$ cat src/rtl/sm_arith_pkg.sv
// Shared sign-magnitude arithmetic definitions: op encoding and field extraction.
package sm_arith_pkg;

  localparam logic OP_ADD = 1'b0;
  localparam logic OP_SUB = 1'b1;

  // Widest operand the extraction helpers handle; callers cast to their width.
  localparam int unsigned SM_MAX_W = 64;

  // Sign bit of a w-bit sign-magnitude word held zero-extended in v.
  function automatic logic sm_sign(input logic [SM_MAX_W-1:0] v, input int unsigned w);
    return v[w-1];
  endfunction

  // Magnitude field (low w-1 bits) of a w-bit sign-magnitude word held in v.
  function automatic logic [SM_MAX_W-2:0] sm_mag(input logic [SM_MAX_W-1:0] v, input int unsigned w);
    logic [SM_MAX_W-1:0] mask;
    mask = (SM_MAX_W'(1) << (w - 1)) - SM_MAX_W'(1);
    return (SM_MAX_W-1)'(v & mask);
  endfunction

endpackage

$ cat src/rtl/sm_mag_addsub.sv
// Combinational unsigned magnitude add or ordered subtract with carry out.
module sm_mag_addsub #(
  parameter int MAG_W = 31
) (
  input  logic [MAG_W-1:0] a,
  input  logic [MAG_W-1:0] b,
  input  logic             sub,
  input  logic             swap,
  output logic [MAG_W-1:0] mag,
  output logic             carry
);

  logic [MAG_W:0] sum;

  // Add produces a carry; subtract takes the larger minus the smaller, never borrowing.
  always_comb begin
    sum   = {1'b0, a} + {1'b0, b};
    mag   = sum[MAG_W-1:0];
    carry = sum[MAG_W];
    if (sub) begin
      carry = 1'b0;
      mag   = swap ? (b - a) : (a - b);
    end
  end

endmodule

$ cat src/rtl/sm_addsub_pipe.sv
// Two-stage pipelined sign-magnitude adder/subtractor with overflow flag,
// zero normalisation, valid/ready flow control and a saturating overflow counter.
module sm_addsub_pipe
  import sm_arith_pkg::*;
#(
  parameter int WIDTH = 32,
  parameter int CNT_W = 16
) (
  input  logic             clk,
  input  logic             rst,
  input  logic             in_valid,
  output logic             in_ready,
  input  logic [WIDTH-1:0] in_a,
  input  logic [WIDTH-1:0] in_b,
  input  logic             in_op,
  output logic             out_valid,
  input  logic             out_ready,
  output logic [WIDTH-1:0] out_res,
  output logic             out_ovf,
  output logic [CNT_W-1:0] ovf_count,
  input  logic             clr_count
);

  localparam int MAG_W = WIDTH - 1;

  function automatic logic [CNT_W-1:0] sat_inc(input logic [CNT_W-1:0] c);
    return (&c) ? c : c + CNT_W'(1);
  endfunction

  // A zero magnitude without overflow always carries a positive sign.
  function automatic logic norm_sign(input logic s, input logic ovf, input logic [MAG_W-1:0] m);
    return (!ovf && (m == '0)) ? 1'b0 : s;
  endfunction

  logic                    adv;
  logic [SM_MAX_W-1:0]     a_ext, b_ext;
  logic                    sign_a_in, sbe_in;
  logic [MAG_W-1:0]        mag_a_in, mag_b_in;

  logic                    vld_p1, vld_p2;
  logic                    sign_a_p1, sbe_p1, eff_add_p1, a_ge_b_p1;
  logic [MAG_W-1:0]        mag_a_p1, mag_b_p1;

  logic [MAG_W-1:0]        mag_r;
  logic                    carry_r;
  logic                    sign_r;

  assign adv       = !vld_p2 || out_ready;
  assign in_ready  = adv;
  assign out_valid = vld_p2;

  assign a_ext     = SM_MAX_W'(in_a);
  assign b_ext     = SM_MAX_W'(in_b);
  assign sign_a_in = sm_sign(a_ext, WIDTH);
  assign sbe_in    = sm_sign(b_ext, WIDTH) ^ (in_op == OP_SUB);
  assign mag_a_in  = MAG_W'(sm_mag(a_ext, WIDTH));
  assign mag_b_in  = MAG_W'(sm_mag(b_ext, WIDTH));

  // ---- stage 1: operand prep ----
  // Stage-1 valid; cleared by reset so in-flight beats are dropped.
  always_ff @(posedge clk) begin
    if (rst)      vld_p1 <= 1'b0;
    else if (adv) vld_p1 <= in_valid;
  end

  // Stage-1 operand fields, effective sign and magnitude ordering.
  always_ff @(posedge clk) begin
    if (adv) begin
      sign_a_p1  <= sign_a_in;
      sbe_p1     <= sbe_in;
      eff_add_p1 <= (sign_a_in == sbe_in);
      a_ge_b_p1  <= (mag_a_in >= mag_b_in);
      mag_a_p1   <= mag_a_in;
      mag_b_p1   <= mag_b_in;
    end
  end

  // ---- stage 2: magnitude arithmetic, registered to outputs ----
  sm_mag_addsub #(.MAG_W(MAG_W)) u_mag (
    .a     (mag_a_p1),
    .b     (mag_b_p1),
    .sub   (!eff_add_p1),
    .swap  (!a_ge_b_p1),
    .mag   (mag_r),
    .carry (carry_r)
  );

  assign sign_r = (eff_add_p1 || a_ge_b_p1) ? sign_a_p1 : sbe_p1;

  // Output register: result, overflow flag and valid advance together.
  always_ff @(posedge clk) begin
    if (rst) begin
      vld_p2  <= 1'b0;
      out_res <= '0;
      out_ovf <= 1'b0;
    end else if (adv) begin
      vld_p2  <= vld_p1;
      out_res <= {norm_sign(sign_r, carry_r, mag_r), mag_r};
      out_ovf <= carry_r;
    end
  end

  // Overflow event counter: clear wins over increment, increment saturates.
  always_ff @(posedge clk) begin
    if (rst || clr_count)                     ovf_count <= '0;
    else if (vld_p2 && out_ready && out_ovf)  ovf_count <= sat_inc(ovf_count);
  end

endmodule

$ cat config.mk
export PLATFORM = asap7
export DESIGN_NAME = sm_addsub_pipe
export DESIGN_NICKNAME = d
export VERILOG_FILES = /design/src/rtl/sm_arith_pkg.sv /design/src/rtl/sm_mag_addsub.sv /design/src/rtl/sm_addsub_pipe.sv
export SDC_FILE = /design/constraint.sdc
export NUM_CORES = 1
export LEC_CHECK = 0
export BUFFER_PORTS_ARGS = -buffer_cell BUFx3_ASAP7_75t_R
export CORE_UTILIZATION = 31
export CORNER = TC
export CTS_CLUSTER_DIAMETER = 50
export DETAILED_ROUTE_END_ITERATION = 12
export MAX_ROUTING_LAYER = M5
export PLACE_DENSITY_LB_ADDON = 0.05
export RECOVER_POWER = 100
export SYNTH_ARGS = -nofsm -noshare
export SYNTH_HDL_FRONTEND = slang
export SYNTH_SLANG_ARGS = --single-unit
$ cat constraint.sdc
# times in ps, capacitances in fF
create_clock -name clk -period 550 [get_ports clk]
set_clock_uncertainty 5 [all_clocks]
set_input_delay 27.5 -clock clk [delete_from_list [all_inputs] [get_ports clk]]
set_output_delay 27.5 -clock clk [all_outputs]
set_load 3 [all_outputs]
# Word-level counts from Yosys, hierarchy flattened
# Cells that the tools add are included.
word_totals:
  reg_bits: 117
  output_inout_bits: 51
  word_cells: 35
op_classes:
  add_sub_neg: 4
  n_lt_le_gt_ge: 1
  n_eq_ne: 1
  muxes: 5
  bitwise: 2
  reduce_logical: 11
op_table:
  columns: ["operator", "count"]
  rows:
  - ["$mux W31", 2]
  - ["$sub A31 B31 Y31", 2]
  - ["$add A31 B31 Y32", 1]
  - ["$ge A31 B31 Y1", 1]
  - ["$logic_not A31 Y1", 1]
  - ["$add A16 B1 Y16 const B", 1]
  - ["$reduce_and A16 Y1", 1]
  - ["$logic_and A1 B1 Y1", 3]
  - ["$logic_or A1 B1 Y1", 3]
  - ["$mux W1", 3]
  - ["$logic_not A1 Y1", 2]
  - ["$reduce_and A2 Y1", 1]
  - ["$eq A1 B1 Y1", 1]
  - ["$not A1 Y1", 1]
  - ["$xor A1 B1 Y1", 1]

# Longest topological paths before layout
# Gate-level depths: netlist (run 1).
depth:
  word_depth: 6
  mapped_depth: 14
  mapped_depth_nobuf: 14

# Cells and area by module
# Synthesis (run 1) repeated with hierarchy kept, for this count alone.
unflattened:
  hier_cells: 1510
  hier_area_um2: 168.603
modules_own_cells:
  columns: ["module", "n_inst", "cells_per_inst", "area_each_um2"]
  rows:
  - ["sm_mag_addsub", 1, 870, 90.542]
  - ["sm_addsub_pipe", 1, 640, 78.061]

# Least setup slack after synthesis (run 1)
# Ideal clock, no wire load.
synth_path:
  path_type: "reg2reg"
  from: "register mag_a_p1[0]"
  to: "register out_res[31]"
  setup_time_ps: 8.7
  arrival_ps: 496.5
  slack_ps: 39.8
  stages_incl_launch_ff: 15
  path_buffers: 0
  period_less_slack_ps: 510.2
  path_cell_list: "DFFHQNx1 -> INVx1 -> AND2x2 -> FAx1 -> MAJx2 -> OA211x2 -> AO21x1 -> AO21x1 -> XOR2x2 -> AND4x1 -> AND5x2 -> AND5x2 -> AND5x2 -> AND5x1 -> AOI211x1"
synth_via:
  elab_chain_len: 6
  word_cells_on_any_way: 10
  cone_classes: "add/sub: 3; mux: 4; reduce/logical: 3"
synth_rtl:
  columns: ["item", "line", "source"]
  rows:
  - ["start: declaration", "sm_addsub_pipe.sv:42", "logic [MAG_W-1:0] mag_a_p1, mag_b_p1;"]
  - ["start signal: assignment", "sm_addsub_pipe.sv:73", "mag_a_p1 <= mag_a_in;"]
  - ["$sub A31 B31 Y31", "sm_mag_addsub.sv:22", "mag = swap ? (b - a) : (a - b);"]
  - ["$mux W31", "sm_mag_addsub.sv:22", null]
  - ["$mux W31", "sm_mag_addsub.sv:20", "if (sub) begin"]
  - ["$logic_not A31 Y1", "sm_addsub_pipe.sv:32", "return (!ovf && (m == '0)) ? 1'b0 : s;"]
  - ["$logic_and A1 B1 Y1 (*)", "sm_addsub_pipe.sv:32", null]
  - ["$mux W1 (*)", "sm_addsub_pipe.sv:32", null]
  - ["end signal: assignment", "sm_addsub_pipe.sv:98", "out_res <= {norm_sign(sign_r, carry_r, mag_r), mag_r};"]
  - ["end: declaration", "sm_addsub_pipe.sv:18", "output logic [WIDTH-1:0] out_res,"]
# Every way passes the cells marked *; elsewhere a longest branch is shown, timed or not.
# A chain may end at the register's enable or synchronous reset.

# Final worst setup path (run 1)
# Same ends and word-level chain as after synthesis.

==> summary.md, run 1 <==
| Metric | Value |
|---|---|
| Vias | `13,464` |
| CTS H-tree depth | `4` |
| Routed WL | `between 4000 and 5000 um` |
| CTS tree | `done` |
| Area share of the largest cell type after synthesis | `0.211` |
| Port Buffers | `120` |
| Number of global-route vias before repair | `between 10,000 and 15,000` |
| Total track usage | `0.121` |
| Synth area leader | `DFFHQNx1` |
| Final-report hold violation count | `0` |
| Max-Cap Viols | `0` |
| Async S/R FF share, synth | `0` |
| Leak Pwr | `about 0.16 uW` |
| First-pass detailed-route iteration total | `4` |
| Cts bufs inserted | `17` |
| Top cells by count, synth | `INVx1, AND2x2, AO21x1` |
| Worst Path Arrival | `around 600 ps` |
| Outcome | `complete, but fails checks` |
| Num rows | `84` |
| Setup crit end kind | `flop` |
| Area taken by flip-flops and latches | `roughly 34 um^2` |
| Setup crit start | `mag_a_p1[0]` |
| Cell Pwr Density | `6710 nW/um^2` |
| Initial Util | `0.313` |
| Setup-failing EPs final | `0` |
| Global route total overflow | `0` |
| Netlist cell types | `between 50 and 60` |
| Pin count of the biggest net entering global routing | `between 80 and 90` |
| Filler Cell Count | `around 2,800` |
| Routability cong. | `0.652` |
| Multi-input logic area | `about 110 um^2` |
| Clk sinks | `roughly 120` |
| Start point of the worst hold path | `in_a[14]` |
| XOR/XNOR Fraction of Synth Area | `0.0875` |
| DIE AREA | `617 um^2` |
| Clock period minus worst slack | `~530 ps` |
| Adder and majority gate portion of the synthesized area | `0.0502` |
| Cell Area, Synth | `about 160 um^2` |
| Crit share post-route | `0.966` |
| Vias per inst | `between 7 and 8` |
| Setup CP Type | `flop to flop` |
| Pre-CTS setup slack | `19.8 ps` |
| IO Count | `approximately 120` |
| Synth Register Bits | `117` |
| Compound-Gate Fraction of Synth Area | `0.277` |
| Maximum VDD drop | `about 0.0019 V` |
| Hold WC Path Type | `primary input to flop` |
| Slew Limit Fails | `14` |
| Share of cells above drive strength 1 | `0.513` |
| Ys flop type | `DFFHQNx1` |
| Routed Antenna Nets | `0` |
| Worst R2R Start | `mag_a_p1[0]` |
| Final #Nets | `roughly 1,800` |
| Register area share after synthesis | `0.211` |
| CP Launch Type | `flop` |
| CTS max path bufs | `2` |
| Leading cell types by total area after synthesis | `DFFHQNx1, AND2x2, AO21x1` |
| Residual DRC | `0` |
| Worst-path clk slew | `13 ps` |
| Simple-gate portion of the synthesized area | `0.291` |
| DRT iter0 DRCs | `257` |
| Worst skew pair latency | `between 90 and 100 ps` |
| Worst path required time | `a little over 600 ps` |
| Die span in y | `approximately 25 um` |
| Max Clk Rate | `around 1900 MHz` |
| Min Hold Slack | `1.36 ps` |
| Area growth, synth to finish | `20.6%` |
| Core ar. | `slightly above 500 um^2` |
| Slew Limit Headroom | `-0.0113` |
| Synth warnings | `1` |
| Mapped Cells | `between 1,000 and 1,500` |
| ANT cells | `0` |
| Hpwl dp | `around 3700 um` |
| Most numerous cell in the Yosys netlist | `INVx1` |
| First-pass GRT wire length | `roughly 7100 um` |
| Crit Path Max Fanout | `4` |
| Main combinational cell family by area after synthesis | `simple AND/OR/NAND/NOR gates` |
| Width of the die | `approximately 25 um` |
| RSZ-0062 raised after global routing | `no` |
| Setup ws final | `about 19 ps` |
| Failing checks | `max-slew violations` |
| Slew @ Worst Pin | `approximately 320 ps` |
| Total negative slack | `0 ps` |
| Root buf cell | `BUFx8` |
| Avg Cell Area, Syn | `about 0.12 um^2` |
| Routed WL per cell | `2.52 um` |
| Syn_nets | `~1,500` |
worst max-delay path, stage by stage (launching register included):
cell and delay (ps):
DFFHQNx1 64, INVx2 18, AND2x2 29, FAx1 35, MAJx2 40, OA211x2 31, AO21x1 22, AO21x1 22
XOR2x2 36, AND4x1 34, AND5x2 40, AND5x2 42, AND5x2 40, AND5x1 42, AOI211x1 18
cell usage in the layout (no fill, tap or decap), drive strengths merged, types with 3 or more instances in the layout:
cell    netlist  routed
AND5          8       8
AO22         17      17
OAI21        16      16
AO31          4       4
NOR2         61      61
NAND2        99      99
OR4          19      19
AO21        135     135
FA            3       3
DFFHQN      117     117
OAI22         4       4
AOI211        7       7
OR5           4       4
AOI221        5       5
AO32         23      23
MAJ          57      57
AND3         53      53
OA211        54      54
AOI21        20      20
OA31          7       7
OR2          46      46
INV         156     166
AND4         12      12
XOR2         27      27
AO211        11      11
AOI22         5       5
AO221        15      15
OR3          59      59
OA21         54      54
AND2        150     150
XNOR2        61      61
BUF          74     376
final cells by class:
cell class	instances	share of cell area
multi-input combinational	1047	0.585
sequential	117	0.175
timing repair buffer	354	0.140
inverter	156	0.0356
clock buffer	22	0.0339
tap	168	0.0251
clock inverter	10	0.00508
metal layers:
metal,routed length (um),part of all wire,vias to the layer above,global-route usage
M1,-,-,5416,-
M2,2240,0.47,7481,0.234
M3,2180,0.46,495,0.178
M4,231,0.049,72,0.0223
M5,80,0.017,0,0.0176
M6,0,0,0,-
M7,0,0,-,-
repair_timing:
action                                  4_1_cts  5_1_grt
setup buffers                                 0        1
hold buffers                                198        4
resized for setup                             0        1
hold endpoints to repair                     95        4
endpoints found under the setup margin        0        1
power by group:
group	switching [uW]	leakage, uW	internal, uW
combinational	293	0.126	286
sequential	27.5	0.0266	293
clock	141	0.0117	267
state kept, by name, summed over array words and instances (netlist names):
name        count
mag_b_p1       31
out_valid       1
eff_add_p1      1
ovf_count      16
sign_a_p1       1
vld_p1          1
a_ge_b_p1       1
mag_a_p1       31
out_ovf         1
out_res        32
sbe_p1          1
stage by stage:
| stage | area, um^2 | util | total power (uW) | instances |
|---|---|---|---|---|
| 2_1_floorplan | 162 | - | 776 | 1394 |
| 3_3_place_gp | 174 | 0.336 | 888 | 1639 |
| 3_5_place_dp | 174 | 0.336 | 887 | 1639 |
| 4_1_cts | 196 | 0.379 | 1320 | 1869 |
| 5_1_grt | 195 | 0.377 | 1360 | 1874 |
| 6_report | 195 | 0.377 | 1310 | 1874 |
final timing paths:
kind,end,slack [ps],cells after the start
hold / removal,mag_a_p1[14],1,5
setup reg to reg,out_res[31],19,14
setup / recovery,out_res[31],19,14
hold reg to reg,out_valid,52,1
cell families after synthesis:
logic type | after synthesis
and+or+nand+nor | 515
AOI/OAI and AO/OA | 384
buffers and inverters | 230
DFF | 117
xor gates and xnor gates | 88
adders and majority gates | 60
Note: power is estimated with default switching activity, not from simulation.
==> inputs of run 2 (changes only) <==
Clock period 550 ps to 650 ps, I/O delays scaled along.
==> summary.md, run 2 (synthesis gave the netlist of run 1 again) <==
| Metric | Value |
|---|---|
| Worst-path clk slew | `13 ps (about the same)` |
| Delay-heaviest family, CP | `simple AND/OR/NAND/NOR gates (unchanged)` |
| Setup CP Type | `flop to flop (unchanged)` |
| Width of the die | `24.8 um (unchanged)` |
| Worst Path Buf+Inv | `1 (unchanged)` |
| Hold path cells | `4 (was 5)` |
| CTS max path bufs | `2 (unchanged)` |
| CTS tree | `done (unchanged)` |
| Num rows | `84 (unchanged)` |
| Slew Limit Fails | `55 (was 14)` |
| WL M2 | `2220 um (was 2240 um)` |
| CP Launch Type | `flop (unchanged)` |
| Crit share post-route | `0.854 (was 0.966)` |
| Commonest non-fill, non-tap cells in the layout | `BUFx2, INVx1, AND2x2, AO21x1, DFFHQNx1 (unchanged)` |
| Total Power | `1100 uW (was 1310 uW)` |
| RSZ-0062 raised after global routing | `no (unchanged)` |
| Area growth, synth to finish | `19.1% (was 20.6%)` |
| Initial Util | `0.313 (unchanged)` |
| Total negative slack | `0 ps (unchanged)` |
| First-pass GRT wire length | `7110 um (was 7080 um)` |
| Root buf cell | `BUFx8 (unchanged)` |
| Setup crit end kind | `flop (unchanged)` |
| Clk sinks | `117 (unchanged)` |
| Slew @ Worst Pin | `435 ps (was 324 ps)` |
| Pin count of the biggest net entering global routing | `83 (unchanged)` |
| Clock period minus worst slack | `555 ps (was 531 ps)` |
| Worst path cell trace | `INVx1, AND2x2, FAx1, MAJx2, OA211x2, AO21x1, AO21x1, XOR2x2, AND4x1, AND5x2, AND5x1, AND5x2, AND5x1, AOI211x1 (was INVx2, AND2x2, FAx1, MAJx2, OA211x2, AO21x1, AO21x1, XOR2x2, AND4x1, AND5x2, AND5x2, AND5x2, AND5x1, AOI211x1)` |
| Hpwl dp | `3720 um (was 3740 um)` |
| Routed Antenna Nets | `0 (unchanged)` |
| Levels on crit path | `14 (unchanged)` |
| Worst skew pair latency | `87 ps (was 95 ps)` |
| Failing checks | `max-slew violations (unchanged)` |
| Residual DRC | `0 (unchanged)` |
| Crit Path Max Fanout | `4 (unchanged)` |
| M3 routed WL | `2180 um (about the same)` |
| Core ar. | `517 um^2 (unchanged)` |
| Die span in y | `24.8 um (unchanged)` |
| Total track usage | `0.122 (was 0.121)` |
| Global route total overflow | `0 (unchanged)` |
| First-pass detailed-route iteration total | `4 (unchanged)` |
| CP max stage delay | `62 ps (was 64 ps)` |
| R2r worst-path depth | `14 (unchanged)` |
| Resize count post-CTS | `0 (unchanged)` |
| Uppermost routed layer | `M5 (unchanged)` |
| IO Count | `121 (unchanged)` |
| Worst path required time | `715 ps (was 613 ps)` |
| Leak Pwr | `0.162 uW (was 0.165 uW)` |
| Maximum VDD drop | `0.00204 V (was 0.00190 V)` |
| Max-Cap Viols | `0 (unchanged)` |
| Final-report hold violation count | `0 (unchanged)` |
| Vias per inst | `7.26 (was 7.18)` |
| Outcome | `complete, but fails checks (unchanged)` |
| Number of global-route vias before repair | `12,399 (was 12,427)` |
| CTS H-tree depth | `4 (unchanged)` |
| Setup-failing EPs final | `0 (unchanged)` |
| CTS Hold Bufs | `189 (was 198)` |
| Worst Path Arrival | `620 ps (was 594 ps)` |
| Most common cell after layout, fill and taps aside | `BUFx2 (unchanged)` |
| Final #Nets | `1,735 (was 1,766)` |
| Cell Pwr Density | `5730 nW/um^2 (was 6710 nW/um^2)` |
| Port Buffers | `120 (unchanged)` |
| Hold WC Path Type | `primary input to flop (unchanged)` |
| Max Clk Rate | `1800 MHz (was 1880 MHz)` |
| Largest regs | `out_res x32, mag_a_p1 x31, mag_b_p1 x31 (unchanged)` |
| Share of cells above drive strength 1 | `0.503 (was 0.513)` |
| Cts bufs inserted | `17 (unchanged)` |
| Vias | `13,387 (was 13,464)` |
| Setup Fix Bufs, Post-CTS | `0 (unchanged)` |
| Biggest register | `out_res (unchanged)` |
| Routability cong. | `0.663 (was 0.652)` |
| Slew Limit Headroom | `-0.359 (was -0.0113)` |
| CP max stage cell | `DFFHQNx1 (unchanged)` |
| Routed WL per cell | `2.57 um (was 2.52 um)` |
| DIE AREA | `617 um^2 (unchanged)` |
| M4 WL | `260 um (was 231 um)` |
| ANT cells | `0 (unchanged)` |
| Max reg flops | `32 (unchanged)` |
| DRT iter0 DRCs | `214 (was 257)` |
| Routed WL | `4740 um (was 4730 um)` |
-- run 2: cell count changes in the layout (fill, tap and decap cells not counted), sizes merged --
cell,previous run,this run
CKINVDC,0,2
BUF,376,343
-- run 2: report_power, final --
group / leakage (uW) / switching [uW] / internal (uW) / total (uW)
registers: 0.0266 / 29.5 / 248 / 278
clock network: 0.0118 / 127 / 223 / 350
logic: 0.123 / 240 / 237 / 477
total: 0.162 / 396 / 708 / 1100
-- run 2: worst reg2reg max path, delay by kind of cell (launching register included) --
kind | cells | stage delay [ps]
xor+xnor | 1 | 36
simple gates | 6 | 234
flops | 1 | 62
compound gates | 4 | 96
buf+inv | 1 | 27
fa+ha+maj | 2 | 78
-- run 2: path summary, 6_finish.rpt --
path,startpoint,endpoint,slack (ps)
max,mag_a_p1[0],out_res[31],95
min,in_b[29],mag_b_p1[29],8
max reg2reg,mag_a_p1[0],out_res[31],95
min reg2reg,vld_p1,out_valid,51
-- run 2: per-layer routing --
metal	track usage	vias up
M1	-	5354
M2	0.236	7437
M3	0.177	516
M4	0.0259	80
M5	0.0170	0
M6	-	0
M7	-	-
-- run 2: cell type report --
type / instances / area (um^2)
Fill cell: 2811 / 324
Inverter: 156 / 6.90
Tap cell: 168 / 4.90
Sequential cell: 117 / 34.1
Multi-Input combinational cell: 1047 / 114
Clock buffer: 20 / 6.39
Clock inverter: 12 / 1.71
Timing Repair Buffer: 323 / 24.6
-- run 2: through the flow --
stage	cells	setup slack, ps	hold WS [ps]	instance area [um^2]	util
after floorplan	1394	140	35.7	162	-
after global placement	1616	117	51.4	171	0.332
after detailed placement	1616	114	51.9	171	0.332
after CTS	1837	104	0.0764	193	0.374
after global routing	1843	83.4	1.81	193	0.373
final	1843	94.8	7.92	193	0.373
==> inputs of run 3 (changes only) <==
--- a/config.mk
+++ b/config.mk
@@ -12,5 +12,4 @@
 export DETAILED_ROUTE_END_ITERATION = 12
 export MAX_ROUTING_LAYER = M5
-export PLACE_DENSITY_LB_ADDON = 0.05
 export RECOVER_POWER = 100
 export SYNTH_ARGS = -nofsm -noshare
--- a/constraint.sdc
+++ b/constraint.sdc
@@ -4,3 +4,3 @@
 set_input_delay 32.5 -clock clk [delete_from_list [all_inputs] [get_ports clk]]
 set_output_delay 32.5 -clock clk [all_outputs]
-set_load 3 [all_outputs]
+set_load 5 [all_outputs]
==> summary.md, run 3 (synthesis gave the netlist of run 1 again) <==
| Metric | Value |
|---|---|
| Outcome | `complete, but fails checks (unchanged)` |
| Failing checks | `max-slew violations (unchanged)` |
| Num rows | `84 (unchanged)` |
| Min Hold Slack | `4.38 ps (was 7.92 ps)` |
| Width of the die | `24.8 um (unchanged)` |
| Routed Antenna Nets | `0 (unchanged)` |
| Setup ws final | `104 ps (was 94.8 ps)` |
| Worst R2R Setup Slack | `104 ps (was 95 ps)` |
| R2r worst-path depth | `14 (unchanged)` |
| Final #Nets | `1,685 (was 1,735)` |
| RSZ-0062 raised after global routing | `no (unchanged)` |
| First-pass GRT wire length | `6360 um (was 7110 um)` |
| Final-report hold violation count | `0 (unchanged)` |
| Post-Layout Cell Count | `1,792 (was 1,843)` |
| Cts bufs inserted | `17 (unchanged)` |
| Dpl cells | `1,617 (was 1,616)` |
| Slew Limit Headroom | `-0.392 (was -0.359)` |
| Worst Path Arrival | `610 ps (was 620 ps)` |
| CP max stage cell | `DFFHQNx1 (unchanged)` |
| Cell Pwr Density | `5760 nW/um^2 (was 5730 nW/um^2)` |
| Port Buffers | `120 (unchanged)` |
| Die span in y | `24.8 um (unchanged)` |
| IO Count | `121 (unchanged)` |
| Global route total overflow | `0 (unchanged)` |
| Area growth, synth to finish | `16.6% (was 19.1%)` |
| Clock period minus worst slack | `546 ps (was 555 ps)` |
| CTS tree | `done (unchanged)` |
| Resize count post-CTS | `0 (unchanged)` |
| Worst-path clk slew | `12 ps (was 13 ps)` |
| DRT iter0 DRCs | `266 (was 214)` |
| Routability cong. | `0.680 (was 0.663)` |
| Area taken by flip-flops and latches | `34.1 um^2 (unchanged)` |
| ANT cells | `0 (unchanged)` |
| Residual DRC | `0 (unchanged)` |
| Worst path required time | `714 ps (was 715 ps)` |
| Routed WL per cell | `2.33 um (was 2.57 um)` |
| Pre-CTS setup slack | `116 ps (was 114 ps)` |
| Setup CP Type | `flop to flop (unchanged)` |
| CP max stage delay | `62 ps (about the same)` |
| Max Clk Rate | `1830 MHz (was 1800 MHz)` |
| First-pass detailed-route iteration total | `4 (unchanged)` |
| DIE AREA | `617 um^2 (unchanged)` |
| Pin count of the biggest net entering global routing | `83 (unchanged)` |
| Reg2reg end | `out_res[31] (unchanged)` |
| Hold WC Path Type | `primary input to flop (unchanged)` |
| Vias | `13,186 (was 13,387)` |
| Multi-input logic area | `114 um^2 (unchanged)` |
| Maximum VDD drop | `0.00255 V (was 0.00204 V)` |
| Most common cell after layout, fill and taps aside | `BUFx2 (unchanged)` |
| Number of global-route vias before repair | `12,067 (was 12,399)` |
| Setup crit start | `mag_a_p1[0] (unchanged)` |
| Setup crit end kind | `flop (unchanged)` |
| Start point of the worst hold path | `in_a[0] (was in_b[29])` |
| Total negative slack | `0 ps (unchanged)` |
| Crit Path Max Fanout | `4 (unchanged)` |
| Setup-failing EPs final | `0 (unchanged)` |
| Clk sinks | `117 (unchanged)` |
| Largest regs | `out_res x32, mag_a_p1 x31, mag_b_p1 x31 (unchanged)` |
| Filler Cell Count | `2,579 (was 2,811)` |
| Root buf cell | `BUFx8 (unchanged)` |
| CTS H-tree depth | `4 (unchanged)` |
| CP Launch Type | `flop (unchanged)` |
| Crit share post-route | `0.840 (was 0.854)` |
| Worst skew pair latency | `81 ps (was 87 ps)` |
| Total Power | `1090 uW (was 1100 uW)` |
| Worst R2R Start | `mag_a_p1[0] (unchanged)` |
| Hpwl dp | `3350 um (was 3720 um)` |
| Worst path cell trace | `INVx1, AND2x2, FAx1, MAJx2, OA211x2, AO21x1, AO21x1, XOR2x2, AND4x1, AND5x2, AND5x1, AND5x2, AND5x1, AOI211x1 (unchanged)` |
| Commonest non-fill, non-tap cells in the layout | `BUFx2, INVx1, AND2x2, AO21x1, DFFHQNx1 (unchanged)` |
| Vias per inst | `7.36 (was 7.26)` |
| CTS Hold Bufs | `141 (was 189)` |
| Slew @ Worst Pin | `445 ps (was 435 ps)` |
| Max-Cap Viols | `0 (unchanged)` |
| Biggest register | `out_res (unchanged)` |
| Initial Util | `0.313 (unchanged)` |
| Capture point of the critical path | `out_res[31] (unchanged)` |
| Share of cells above drive strength 1 | `0.488 (was 0.503)` |
| CTS max path bufs | `2 (unchanged)` |
| Slew Limit Fails | `53 (was 55)` |
| Total track usage | `0.105 (was 0.122)` |
| Max reg flops | `32 (unchanged)` |
| Leak Pwr | `0.158 uW (was 0.162 uW)` |
| Setup Fix Bufs, Post-CTS | `0 (unchanged)` |
| Routed WL | `4180 um (was 4740 um)` |
| Core ar. | `517 um^2 (unchanged)` |
-- run 3: changes by cell type in the layout (fill, tap and decap cells not counted), sizes merged --
cell  delta
INV      -1
BUF     -50
-- run 3: layer usage --
metal	vias to the layer above	GRT usage	wire length, um
M1	5256	-	-
M5	0	0.0187	92
M2	7181	0.200	1820
M6	0	-	0
M4	69	0.0187	343
M3	680	0.156	1920
M7	-	-	0
-- run 3: layout make-up --
class / count / area share
Clock buffer: 20 / 0.0334
Clock inverter: 11 / 0.00773
Inverter: 156 / 0.0366
Multi-Input combinational cell: 1047 / 0.604
Sequential cell: 117 / 0.181
Tap cell: 168 / 0.0260
Timing Repair Buffer: 273 / 0.111
-- run 3: worst max-delay path: cells and delay by family, from the launching register on --
kind	cells	cell delay [ps]
buf+inv	1	27
xor+xnor	1	36
fa+ha+maj	2	74
flops	1	62
simple gates	6	233
compound gates	4	95
-- run 3: metrics by stage --
stage	area (um^2)	utilization
floorplan	162	-
global placement	171	0.332
detailed placement	171	0.332
CTS	190	0.367
global route	189	0.365
finish	189	0.365
-- run 3: how the worst min path moves through the flow --
stage,to,cells after the start
2_1_floorplan,mag_a_p1[0],1
3_3_place_gp,out_valid,1
3_5_place_dp,out_valid,1
4_1_cts,mag_a_p1[0],4
5_1_grt,mag_a_p1[0],4
6_report,mag_a_p1[0],4
-- run 3: power by group --
group	switching, uW	internal, uW	leakage (uW)	total, uW
sequential	28.6	248	0.0266	277
clock	118	216	0.0112	334
combinational	243	232	0.120	475
